### src/rtl/elevator_pkg.sv
// Shared state encoding, command op codes and default timing for the car responder.
// Optional door reopen on obstruction is enabled by defining DOOR_REOPEN_EN.
package elevator_pkg;

    typedef enum logic [1:0] {
        S_IDLE  = 2'd0,
        S_MOVE  = 2'd1,
        S_OPEN  = 2'd2,
        S_CLOSE = 2'd3
    } state_t;

    localparam logic [1:0] OP_OPEN = 2'b00;
    localparam logic [1:0] OP_UP   = 2'b01;
    localparam logic [1:0] OP_DOWN = 2'b10;
    localparam logic [1:0] OP_RSVD = 2'b11;

    localparam int unsigned NUM_FLOORS_DEF = 8;
    localparam int unsigned TRAVEL_DEF     = 16;
    localparam int unsigned DOOR_DEF       = 32;
    localparam int unsigned CLOSE_DEF      = 8;
    localparam int unsigned TIMER_W_DEF    = 8;

endpackage

### src/rtl/elev_timer.sv
// Loadable down-counter shared by the travel, door-open and door-close phases.
// Holds at zero once expired; load takes priority over counting.
module elev_timer #(
    parameter int unsigned W = 8
) (
    input  logic         clk,
    input  logic         reset_n,
    input  logic         load_i,
    input  logic [W-1:0] value_i,
    output logic         zero_o
);

    logic [W-1:0] count_q;
    logic [W-1:0] count_d;

    always_comb begin
        count_d = count_q;
        if (load_i) begin
            count_d = value_i;
        end else if (count_q != '0) begin
            count_d = count_q - 1'b1;
        end
    end

    always_ff @(posedge clk or negedge reset_n) begin
        if (!reset_n) begin
            count_q <= '0;
        end else begin
            count_q <= count_d;
        end
    end

    assign zero_o = (count_q == '0);

endmodule

### src/rtl/car_motion_responder.sv
// Car-command responder: runs timed moves and door cycles, tracks the car floor.
// Define DOOR_REOPEN_EN to reopen the closing door when obstruct is sampled high.
module car_motion_responder
    import elevator_pkg::*;
#(
    parameter int unsigned NUM_FLOORS    = NUM_FLOORS_DEF,
    parameter int unsigned TRAVEL_CYCLES = TRAVEL_DEF,
    parameter int unsigned DOOR_CYCLES   = DOOR_DEF,
    parameter int unsigned CLOSE_CYCLES  = CLOSE_DEF,
    parameter int unsigned TIMER_W       = TIMER_W_DEF
) (
    input  logic                  clk,
    input  logic                  reset_n,
    input  logic                  cmd_valid,
    input  logic [1:0]            cmd_op,
    output logic                  cmd_ready,
    output logic [NUM_FLOORS-1:0] floor_oh,
    output logic [2:0]            floor_idx,
    output logic                  moving,
    output logic                  dir_up,
    output logic                  door_open,
    output logic                  arrive,
    output logic                  door_done,
    output logic                  cmd_err,
    input  logic                  obstruct
);

    localparam logic [2:0]         TOP_FLOOR = 3'(NUM_FLOORS - 1);
    localparam logic [TIMER_W-1:0] TRAVEL_LD = TIMER_W'(TRAVEL_CYCLES - 1);
    localparam logic [TIMER_W-1:0] DOOR_LD   = TIMER_W'(DOOR_CYCLES - 1);
    localparam logic [TIMER_W-1:0] CLOSE_LD  = TIMER_W'(CLOSE_CYCLES - 1);

    state_t                  state_q, state_d;
    logic [2:0]              floor_q, floor_d;
    logic [NUM_FLOORS-1:0]   oh_q, oh_d;
    logic                    dir_q, dir_d;
    logic                    arrive_q, arrive_d;
    logic                    done_q, done_d;
    logic                    err_q, err_d;
    logic                    tmr_load;
    logic [TIMER_W-1:0]      tmr_val;
    logic                    tmr_zero;

`ifndef DOOR_REOPEN_EN
    logic unused_obstruct;
    assign unused_obstruct = obstruct;
`endif

    elev_timer #(
        .W(TIMER_W)
    ) u_timer (
        .clk     (clk),
        .reset_n (reset_n),
        .load_i  (tmr_load),
        .value_i (tmr_val),
        .zero_o  (tmr_zero)
    );

    always_comb begin
        state_d  = state_q;
        floor_d  = floor_q;
        oh_d     = oh_q;
        dir_d    = dir_q;
        arrive_d = 1'b0;
        done_d   = 1'b0;
        err_d    = 1'b0;
        tmr_load = 1'b0;
        tmr_val  = '0;
        unique case (state_q)
            S_IDLE: begin
                if (cmd_valid) begin
                    unique case (cmd_op)
                        OP_OPEN: begin
                            state_d  = S_OPEN;
                            tmr_load = 1'b1;
                            tmr_val  = DOOR_LD;
                        end
                        OP_UP: begin
                            if (floor_q != TOP_FLOOR) begin
                                state_d  = S_MOVE;
                                dir_d    = 1'b1;
                                tmr_load = 1'b1;
                                tmr_val  = TRAVEL_LD;
                            end else begin
                                err_d = 1'b1;
                            end
                        end
                        OP_DOWN: begin
                            if (floor_q != 3'd0) begin
                                state_d  = S_MOVE;
                                dir_d    = 1'b0;
                                tmr_load = 1'b1;
                                tmr_val  = TRAVEL_LD;
                            end else begin
                                err_d = 1'b1;
                            end
                        end
                        OP_RSVD: err_d = 1'b1;
                    endcase
                end
            end
            S_MOVE: begin
                if (tmr_zero) begin
                    state_d  = S_IDLE;
                    arrive_d = 1'b1;
                    if (dir_q) begin
                        floor_d = floor_q + 3'd1;
                        oh_d    = oh_q << 1;
                    end else begin
                        floor_d = floor_q - 3'd1;
                        oh_d    = oh_q >> 1;
                    end
                end
            end
            S_OPEN: begin
                if (tmr_zero) begin
                    state_d  = S_CLOSE;
                    tmr_load = 1'b1;
                    tmr_val  = CLOSE_LD;
                end
            end
            S_CLOSE: begin
`ifdef DOOR_REOPEN_EN
                // an obstruction wins even on the last close clock
                if (obstruct) begin
                    state_d  = S_OPEN;
                    tmr_load = 1'b1;
                    tmr_val  = DOOR_LD;
                end else if (tmr_zero) begin
                    state_d = S_IDLE;
                    done_d  = 1'b1;
                end
`else
                if (tmr_zero) begin
                    state_d = S_IDLE;
                    done_d  = 1'b1;
                end
`endif
            end
        endcase
    end

    always_ff @(posedge clk or negedge reset_n) begin
        if (!reset_n) begin
            state_q  <= S_IDLE;
            floor_q  <= 3'd0;
            oh_q     <= NUM_FLOORS'(1);
            dir_q    <= 1'b1;
            arrive_q <= 1'b0;
            done_q   <= 1'b0;
            err_q    <= 1'b0;
        end else begin
            state_q  <= state_d;
            floor_q  <= floor_d;
            oh_q     <= oh_d;
            dir_q    <= dir_d;
            arrive_q <= arrive_d;
            done_q   <= done_d;
            err_q    <= err_d;
        end
    end

    assign cmd_ready = (state_q == S_IDLE);
    assign moving    = (state_q == S_MOVE);
    assign door_open = (state_q == S_OPEN) || (state_q == S_CLOSE);
    assign floor_idx = floor_q;
    assign floor_oh  = oh_q;
    assign dir_up    = dir_q;
    assign arrive    = arrive_q;
    assign door_done = done_q;
    assign cmd_err   = err_q;

endmodule

### config.mk
export PLATFORM = asap7
export DESIGN_NAME = car_motion_responder
export DESIGN_NICKNAME = d
export VERILOG_FILES = /design/src/rtl/elevator_pkg.sv /design/src/rtl/elev_timer.sv /design/src/rtl/car_motion_responder.sv
export SDC_FILE = /design/constraint.sdc
export NUM_CORES = 1
export LEC_CHECK = 0
export BUFFER_PORTS_ARGS = -buffer_cell BUFx2_ASAP7_75t_R
export CAP_MARGIN = 20
export CORE_UTILIZATION = 30
export CORNER = BC
export CTS_CLUSTER_DIAMETER = 8
export CTS_CLUSTER_SIZE = 40
export DETAILED_ROUTE_END_ITERATION = 10
export HOLD_SLACK_MARGIN = 2.0
export RECOVER_POWER = 25
export SYNTH_ARGS = -nofsm -noshare
export SYNTH_HDL_FRONTEND = slang
export SYNTH_SLANG_ARGS = --single-unit
### constraint.sdc
# times in ps, capacitances in fF
create_clock -name clk -period 245 [get_ports clk]
set_input_delay 24.5 -clock clk [delete_from_list [all_inputs] [get_ports clk]]
set_output_delay 24.5 -clock clk [all_outputs]
set_load 5 [all_outputs]
; Word level (Yosys, flattened, before mapping)
; Cells that the tools add are included.
[totals]
regBits = 25
in_bits = 6
output_inout_bits = 18
elab_cells = 71
[op_classes]
addsub = 3
n_eq_ne = 15
mux = 33
n_reduce_logical = 12
[ops]
columns = op, count
row1 = $mux W8, 3
row2 = $pmux W5 S3, 1
row3 = $mux W1, 12
row4 = $pmux W2 S3, 2
row5 = $mux W2, 5
row6 = $pmux W5 S2, 1
row7 = $ne A3 B3 Y1 const B, 3
row8 = $eq A2 B2 Y1 const B, 4
row9 = $logic_not A8 Y1, 1
row10 = $mux W4, 2
row11 = $ne A2 B2 Y1 const B, 4
row12 = $reduce_bool A8 Y1, 1
row13 = $sub A8 B1 Y8 const B, 1
row14 = $mux W3, 2
row15 = $pmux W1 S3, 2
row16 = $reduce_and A6 Y1, 1
row17 = $mux W5, 1
row18 = $reduce_and A5 Y1, 1
row19 = $eq A2 B1 Y1 const B, 2
row20 = $logic_not A2 Y1, 2
row21 = $ne A4 B1 Y1 const B, 1
row22 = $pmux W1 S2, 2
row23 = $reduce_bool A2 Y1, 2
row24 = $add A3 B1 Y3 const B, 1
row25 = 6 further kinds, 6

; Longest topological paths before layout
; Gate-level depths: netlist (run 1).
[depth]
depth_word = 6
depth_mapped = 6
depth_no_buf = 4

; Hierarchy
; Synthesis (run 1) repeated with hierarchy kept, for this count alone.
[unflattened]
cells_unflattened = 147
hier_area_um2 = 21.126
[modules_own_cells]
columns = mod, n_inst, cells_per_inst, area_each_um2, seq_area_each_um2
row1 = car_motion_responder, 1, 103, 13.851, 6.444
row2 = elev_timer, 1, 44, 7.275, 3.033

; Worst setup path after synthesis (run 1)
; No wires, ideal clock.
[synth_timing]
kind = register to register
start = register u_timer.count_q[0]
end = register floor_q[2], in the netlist floor_idx[2]
setup_ps = 15.5
arrival_time_ps = 171.3
t_required_ps = 229.5
slack_ps = 58.1
stages_incl_launch_ff = 6
n_path_buf = 1
synth_period_minus_slack_ps = 186.9
path_cell_list = DFFASRHQNx1 -> AND4x2 -> AND4x1 -> BUFx6f -> OA21x2 -> XNOR2x1
[synth_via]
elab_chain_len = 2
[synth_rtl]
columns = element, line
row1 = "start, declared", elev_timer.sv:13  ; logic [W-1:0] count_q;
row2 = "start signal, assigned", elev_timer.sv:29  ; count_q <= count_d;
row3 = $logic_not A8 Y1, elev_timer.sv:33  ; assign zero_o = (count_q == '0);
row4 = $reduce_and A2 Y1 (no line), n/a
row5 = "end signal, assigned", car_motion_responder.sv:154  ; floor_q <= floor_d;
row6 = "end, declared", car_motion_responder.sv:34  ; logic [2:0] floor_q, floor_d;
; No other way between the ends.
; A chain may end at the register's enable or synchronous reset.

; Worst setup path in the final report (run 1)
[layout_timing]
start = register u_timer.count_q[0]
end = register oh_q[1], in the netlist floor_oh[1]
[layout_via]
elab_chain_len = 2
[layout_rtl]
columns = element, line
row1 = $logic_not A8 Y1, elev_timer.sv:33
row2 = $reduce_and A2 Y1 (no line), n/a
row3 = "end signal, assigned", car_motion_responder.sv:155  ; oh_q <= oh_d;
row4 = "end, declared", car_motion_responder.sv:35  ; logic [NUM_FLOORS-1:0] oh_q, oh_d;
; No other way between the ends.

==> results of run 1 <==
## routing by layer
metal | wire length (um) | part of all wire, % | global-route usage, % | up-vias
M1 | - | - | - | 513
M7 | 0 | 0 | 0 | -
M4 | 24 | 7.6 | 1.500 | 16
M6 | 0 | 0 | 0 | 0
M5 | 10 | 3.2 | 1.775 | 0
M3 | 149 | 47 | 7.281 | 53
M2 | 132 | 42 | 9.389 | 728
## cell usage after synthesis, types with 2 or more instances
| master | instances |
|---|---|
| BUFx2 | 3 |
| INVx1 | 23 |
| AND2x2 | 10 |
| NAND2x1 | 12 |
| OAI21x1 | 2 |
| OA21x2 | 9 |
| AND4x1 | 2 |
| BUFx3 | 2 |
| NOR2x1 | 4 |
| XNOR2x2 | 5 |
| AO21x1 | 12 |
| DFFASRHQNx1 | 25 |
| AND3x1 | 7 |
| XNOR2x1 | 2 |
| OR2x2 | 2 |
| OR3x1 | 3 |
| AOI21x1 | 4 |
## metrics by stage
step	util, %	hold WS, ps	area (um2)
after floorplan	-	-1.292	20.81
after global placement	37.54	38.66	23.65
after detailed placement	37.54	38.90	23.65
after CTS	38.23	3.229	24.09
after global routing	38.35	6.280	24.16
final	38.35	5.482	24.16
## layout make-up
type                    count  area, um2  share of cell area, %
flip-flops and latches     25      9.477                  39.23
multi-input cells          83      8.690                  35.97
repair buffers             26      1.910                  7.906
well taps                  58      1.691                  7.001
tie cells                  25      1.094                  4.526
inverters                  23      1.006                  4.164
clock buffers               4     0.2916                  1.207
## worst max path at each step
stage                   end  slack (ps)  cells past startpoint
2_1_floorplan  floor_idx[2]          58                      5
3_3_place_gp    floor_oh[7]          41                      4
3_5_place_dp    floor_oh[7]          40                      4
4_1_cts         floor_oh[1]          36                      4
5_1_grt         floor_oh[5]          32                      4
6_report        floor_oh[1]          35                      4
## what timing repair did
action | CTS | global route
setup buffers | 0 | 0
hold buffers | 2 | 1
hold endpoints to repair | 24 | 1
## logic make-up (layout without fill, tap and decap cells)
kind of cell           count (synthesis)  after routing  share of synthesized area (%)
other                                  1             25                         0.2214
AO/OA/AOI/OAI                         33             33                          18.30
AND/OR/NAND/NOR                       43             43                          19.85
XOR/XNOR                               7              7                          5.830
flip-flops                            25             25                          47.97
buffers and inverters                 29             53                          7.823
## worst max-delay path, stage by stage, from the launching register on
cell and delay [ps]:
DFFASRHQNx1 61, AND4x2 42, AND4x1 40, BUFx3 31, OA21x2 21
## flip-flops by register name, indices dropped and copies added, names as in the netlist
signal and count:
cmd_err 1, dir_up 1, floor_oh 8, floor_idx 3, arrive 1, u_timer.count_q 8
state_q 2, door_done 1
## report_power, final
group	switching, mW	total [mW]	leakage (nW)	internal [mW]
combinational	0.00902	0.0121	9.97	0.00311
sequential	0	0.0944	2.68	0.0944
clock	0.0458	0.0678	0.174	0.0220
total	0.0548	0.174	12.8	0.119
==> out/qor.yml, run 1 <==
syn_to_final_growth_pct: 22.29
final_max_slew_viol_count: 0
rows: 29
postRouteAntennaNets: 0
ys.flop_type: "DFFASRHQNx1"
cts_resized: 0
overflow: 0
relSlewSlack_pct: 73.10
diodes: 0
grt_use_total_pct: 4.052
powerDensity_nw_per_um2: 7216
yosys_warnings: 1
worst_slack_ps: 34.74
fmax_mhz: 4756
worst_slew_pin_slew_ps: 86.07
fin_nets: 193
grt_start_max_net_pins: 26
drt-total-wl_um: 317
cts_htree_levels: 1
layout_common_cells: "BUFx2 (29), DFFASRHQNx1 (25), TIEHIx1 (25), INVx1 (23)"
place_ws_ps: 40.29
vias: 1310
final_cells: 244
min_period_ps: 210.3
end_kind: "flip-flop"
r2r-start: "u_timer.count_q[0]"
insertion_delay_ps: 36
start_util_pct: 31.36
drc: 0
r2r-end: "floor_oh[1]"
yosysTopAreaCellShare_pct: 47.97
final_common_cell: "BUFx2"
drt_iter0_markers: 29
cp-start-kind: "flip-flop"
cp-startpoint: "u_timer.count_q[0]"
path_class: "flip-flop to flip-flop"
post_drt_via_cell_ratio: 5.369
cts_buffers: 3
outcome: "finished, final reports clean"
synthArstFlopShare_pct: 100.0
rr_worst_depth: 4
drive_gt1_share_pct: 31.72
firstDrtPassIters: 2
io_buffers: 22
die_width_um: 10.11
skew_ps: 3.152
dp_hpwl_um: 236.4
fillers: 345
ys_seq_elements: 25
yosys.area.top_type: "DFFASRHQNx1"
crit_fanout: 15
synth.area.top_cells: "DFFASRHQNx1 (48%), AO21x1 (5.3%), NAND2x1 (5.3%)"
first_global_vias: 1182
syn_inst: 138
place_inst: 237
arrival_ps: 235
rsz0062_at_grt: "false"
cp.required_ps: 270
die_area_um2: 102.3
cap_viol_max_count: 0
clk_pin_slew_ps: 30
irDropWorstVdd_v: 0.001900
ys_seq_area_share_pct: 47.97
place.gp.congestion: 0.5286
route.detailed.wl_per_inst_um: 1.299
syn_area_um2: 19.76
hold_viol: 0
die_h_um: 10.11
rrSetupSlack_ps: 35
cts.path.max_buffers: 2
period_share_pct: 85.82
finalPower_uw: 174.3
cts_tree: "built"
io_pins: 24
root_buffer: "BUFx2"
core_um2: 63.00
tns_ps: 0
min_path_type: "input port to async pin"
ys_types: 28
synth_area_per_cell_um2: 0.1432
cts_sinks: 25
power.leakage_nw: 12.83
grt_pass1_wl_um: 532
setup_viol: 0
No activity file was read; power rests on OpenSTA's default activity.
==> run 2: changes to the inputs <==
--- a/config.mk
+++ b/config.mk
@@ -5,7 +5,7 @@
 export SDC_FILE = /design/constraint.sdc
 export NUM_CORES = 1
 export LEC_CHECK = 0
-export BUFFER_PORTS_ARGS = -buffer_cell BUFx2_ASAP7_75t_R
+export BUFFER_PORTS_ARGS = -buffer_cell BUFx4_ASAP7_75t_R
 export CAP_MARGIN = 20
 export CORE_UTILIZATION = 30
 export CORNER = BC
==> out/qor.yml, run 2 (synthesis results as in run 1) <==
outcome: "finished, final reports clean"
end_kind: "output pin"
die_width_um: 10.11
use_m4_pct: 1.825
cp.required_ps: 221
drt-total-wl_um: 328
ff_latch_area_um2: 9.477
powerDensity_nw_per_um2: 7138
layout_common_cells: "DFFASRHQNx1 (25), TIEHIx1 (25), INVx1 (23), BUFx4 (22)"
tns_ps: 0
fin_nets: 196
crit_fanout: 12
grt_use_m2_pct: 9.084
fillers: 346
rsz0062_at_grt: "false"
cts_tree: "built"
root_buffer: "BUFx2"
vias: 1310
min_path_type: "input port to flip-flop"
dp_hpwl_um: 240.4
core_um2: 63.00
overflow: 0
die_area_um2: 102.3
hold_viol: 0
multi_input_area_um2: 8.690
post_drt_via_cell_ratio: 5.304
drt_iter0_markers: 20
setup_viol: 0
period_share_pct: 84.51
place_ws_ps: 42.27
cp-start-kind: "flip-flop"
cts.hold.buffers_added: 5
cts_sinks: 25
die_h_um: 10.11
route.detailed.wl_per_inst_um: 1.328
worst_slack_ps: 37.95
cap_viol_max_count: 0
cts.path.max_buffers: 2
postCtsSetupBuffers: 0
syn_to_final_growth_pct: 27.08
cts_resized: 0
irDropWorstVdd_v: 0.002560
postRouteAntennaNets: 0
finalPower_uw: 179.2
final_cells: 247
io_pins: 24
grt_pass1_wl_um: 555
first_global_vias: 1235
drive_gt1_share_pct: 32.80
cts_htree_levels: 1
grt_use_total_pct: 4.190
grt-busiest-layer: "M2"
min_period_ps: 207.1
insertion_delay_ps: 38
start_util_pct: 31.36
power.leakage_nw: 14.08
fmax_mhz: 4830
arrival_ps: 183
skew_ps: 3.437
place.gp.congestion: 0.5247
timing.hold.ws_ps: 4.793
clk_pin_slew_ps: 33
grt_start_max_net_pins: 20
diodes: 0
worst_slew_pin_slew_ps: 80.93
drc: 0
cts_buffers: 3
firstDrtPassIters: 2
place_inst: 238
io_buffers: 22
relSlewSlack_pct: 74.71
rows: 29
grt_use_m3_pct: 8.214
path_class: "flip-flop to output pin"
final_max_slew_viol_count: 0
## run 2: cell count changes in the layout (fill, tap and decap cells not counted)
cell    before  now
BUFx2       29    8
BUFx4        0   22
BUFx6f       0    1
INVx4        0    1
## run 2: path summary, 6_finish.rpt
check                                   start                  to  slack, ps  depth (start not counted)
max                                    dir_up              dir_up         38                          2
min                                 cmd_op[0]              dir_up          5                          2
max reg2reg                u_timer.count_q[1]         floor_oh[4]         38                          4
min reg2reg                u_timer.count_q[7]  u_timer.count_q[7]         41                          1
max in group asynchronous             reset_n         floor_oh[4]        178                          5
min in group asynchronous             reset_n  u_timer.count_q[7]         14                          4
## run 2: final cells by class
cell class	instances	share of cell area (%)
Tap cell	58	6.736
Inverter	23	4.007
Sequential cell	25	37.75
Clock buffer	3	0.8711
Tie cell	25	4.355
Multi-Input combinational cell	83	34.61
Clock inverter	1	0.3484
Timing Repair Buffer	29	11.32
## run 2: metal layers
layer  wire length [um]  up-vias  share of wire (%)
M1                    -      517                  -
M3                  153       56                 47
M4                   26       13                7.9
M6                    0        0                  0
M5                   11        0                3.4
M7                    0        -                  0
M2                  136      724                 41
## run 2: where the power goes
part           internal (mW)  switching (mW)
clock network         0.0198          0.0512
logic                0.00450         0.00930
registers             0.0944               0
total                  0.119          0.0605
## run 2: through the flow
| step | utilization (%) | instance area [um2] |
|---|---|---|
| final | 39.85 | 25.11 |
| after global routing | 39.85 | 25.11 |
| after CTS | 39.85 | 25.11 |
| after detailed placement | 38.79 | 24.44 |
| after global placement | 38.79 | 24.44 |
| after floorplan | - | 20.81 |
## run 2: critical path, cell delays in order, from the launching register on
cell	delay (ps)
DFFASRHQNx1	73
INVx1	37
BUFx4	32
==> run 3: changes to the inputs <==
==> constraint.sdc (replaced) <==
# times in ps, capacitances in fF
create_clock -name clk -period 200 [get_ports clk]
set_input_delay 20 -clock clk [delete_from_list [all_inputs] [get_ports clk]]
set_output_delay 20 -clock clk [all_outputs]
set_load 5 [all_outputs]
==> out/qor.yml, run 3 (synthesis results as in run 1) <==
min_period_ps: 187.2
postRouteAntennaNets: 0
cts_buffers: 3
drt-total-wl_um: 342
vias: 1387
fin_util_pct: 40.82
place_ws_ps: 16.01
irDropWorstVdd_v: 0.002428
min_path_type: "input port to flip-flop"
io_pins: 24
core_um2: 63.00
power.leakage_nw: 14.94
path_class: "flip-flop to flip-flop"
io_buffers: 22
cts_tree: "built"
place.gp.congestion: 0.5253
p_switching_uw: 67.56
grt_pass1_wl_um: 564
crit_fanout: 9
drive_gt1_share_pct: 35.53
fmax_mhz: 5343
relSlewSlack_pct: 73.45
start_util_pct: 31.36
worst_slack_ps: 12.82
crit_top_cell: "AND4x1"
cp.required_ps: 226
drc: 0
outcome: "finished, final reports clean"
cp-start-kind: "flip-flop"
hold_viol: 0
setup_viol: 0
cts_sinks: 25
cap_viol_max_count: 0
slowest_delay_ps: 55
insertion_delay_ps: 37
swShare_pct: 31.29
m2_length_um: 131
first_global_vias: 1299
dp_hpwl_um: 248.9
skew_ps: 3.618
route.detailed.wl_per_inst_um: 1.341
syn_to_final_growth_pct: 30.18
die_width_um: 10.11
multi_input_area_um2: 8.690
layout_common_cells: "DFFASRHQNx1 (25), TIEHIx1 (25), INVx1 (23), BUFx4 (22)"
rsz0062_at_grt: "false"
p_seq_share_pct: 53.5
die_h_um: 10.11
power_frac_comb_pct: 8.1
cp_slowest_cell: "DFFASRHQNx1"
clkPwrFrac_pct: 38.4
wl_m3_um: 164
firstDrtPassIters: 2
arrival_ps: 214
post_drt_via_cell_ratio: 5.439
cts_htree_levels: 1
drt_iter0_markers: 8
p_int_uw: 148.4
grt_start_max_net_pins: 24
worst_slew_pin_slew_ps: 84.96
grt_use_total_pct: 4.346
cp_cell_sequence: "AND4x1 -> AND4x1 -> BUFx3 -> OA21x2"
root_buffer: "BUFx2"
die_area_um2: 102.3
diodes: 0
overflow: 0
final_max_slew_viol_count: 0
clk_pin_slew_ps: 31
powerDensity_nw_per_um2: 8396
rows: 29
tns_ps: 0
fillers: 336
period_share_pct: 93.59
cts_resized: 0
fin_nets: 204
ff_latch_area_um2: 9.477
cts.path.max_buffers: 2
wl_m4_um: 31
end_kind: "flip-flop"
-- run 3: cell types whose count changed in the layout (fill, tap and decap cells not counted), sizes merged --
| cell | before | now |
|---|---|---|
| BUF | 32 | 41 |
| INV | 24 | 23 |
-- run 3: timing repair --
item,in CTS,in global routing
setup buffers,0,0
hold buffers,6,0
endpoints found under the hold margin,27,0
-- run 3: per-stage QoR --
step / hold WS, ps / power, mW / std cells / instance area, um2
3_3_place_gp: 29.32 / 0.1341 / 245 / 24.99
6_report: 6.652 / 0.2159 / 255 / 25.72
3_5_place_dp: 29.41 / 0.1341 / 245 / 24.99
4_1_cts: 5.564 / 0.2182 / 255 / 25.72
5_1_grt: 5.914 / 0.2230 / 255 / 25.72
2_1_floorplan: -5.792 / 0.1266 / 162 / 20.81
-- run 3: worst max-delay path: cells and delay by family (launching register included) --
family          cells  cell delay (ps)
compound gates      1               19
buf+inv             1               27
simple gates        2               73
flops               1               55
-- run 3: final cells by class --
| type | count | area share (%) |
|---|---|---|
| clock buffer | 4 | 1.134 |
| timing repair buffer | 37 | 13.49 |
| sequential | 25 | 36.85 |
| multi-input combinational | 83 | 33.79 |
| tap | 58 | 6.576 |
| inverter | 23 | 3.912 |
| tie | 25 | 4.252 |
-- run 3: worst paths after layout --
kind,from,endpoint,slack (ps),cells after the start
setup / recovery,u_timer.count_q[5],floor_oh[7],13,4
hold / removal,cmd_op[1],u_timer.count_q[4],7,3
setup reg to reg,u_timer.count_q[5],floor_oh[7],13,4
hold reg to reg,u_timer.count_q[7],u_timer.count_q[7],41,1
max in group asynchronous,reset_n,u_timer.count_q[2],134,5
min in group asynchronous,reset_n,floor_oh[0],10,4
-- run 3: per-layer routing --
metal | part of all wire, % | track usage (%)
M2 | 38 | 9.222
M6 | 0 | 0
M5 | 4.1 | 1.860
M4 | 9.1 | 1.460
M7 | 0 | 0
M3 | 48 | 8.681
-- run 3: power groups by stage --
| stage | Clock (mW) | Combinational, mW | Sequential, mW |
|---|---|---|---|
| global route | 0.0888 | 0.0186 | 0.116 |
| CTS | 0.0854 | 0.0173 | 0.116 |
| detailed placement | 0 | 0.0147 | 0.119 |
| finish | 0.0829 | 0.0174 | 0.116 |
| global placement | 0 | 0.0147 | 0.119 |
| floorplan | 0 | 0.00718 | 0.119 |
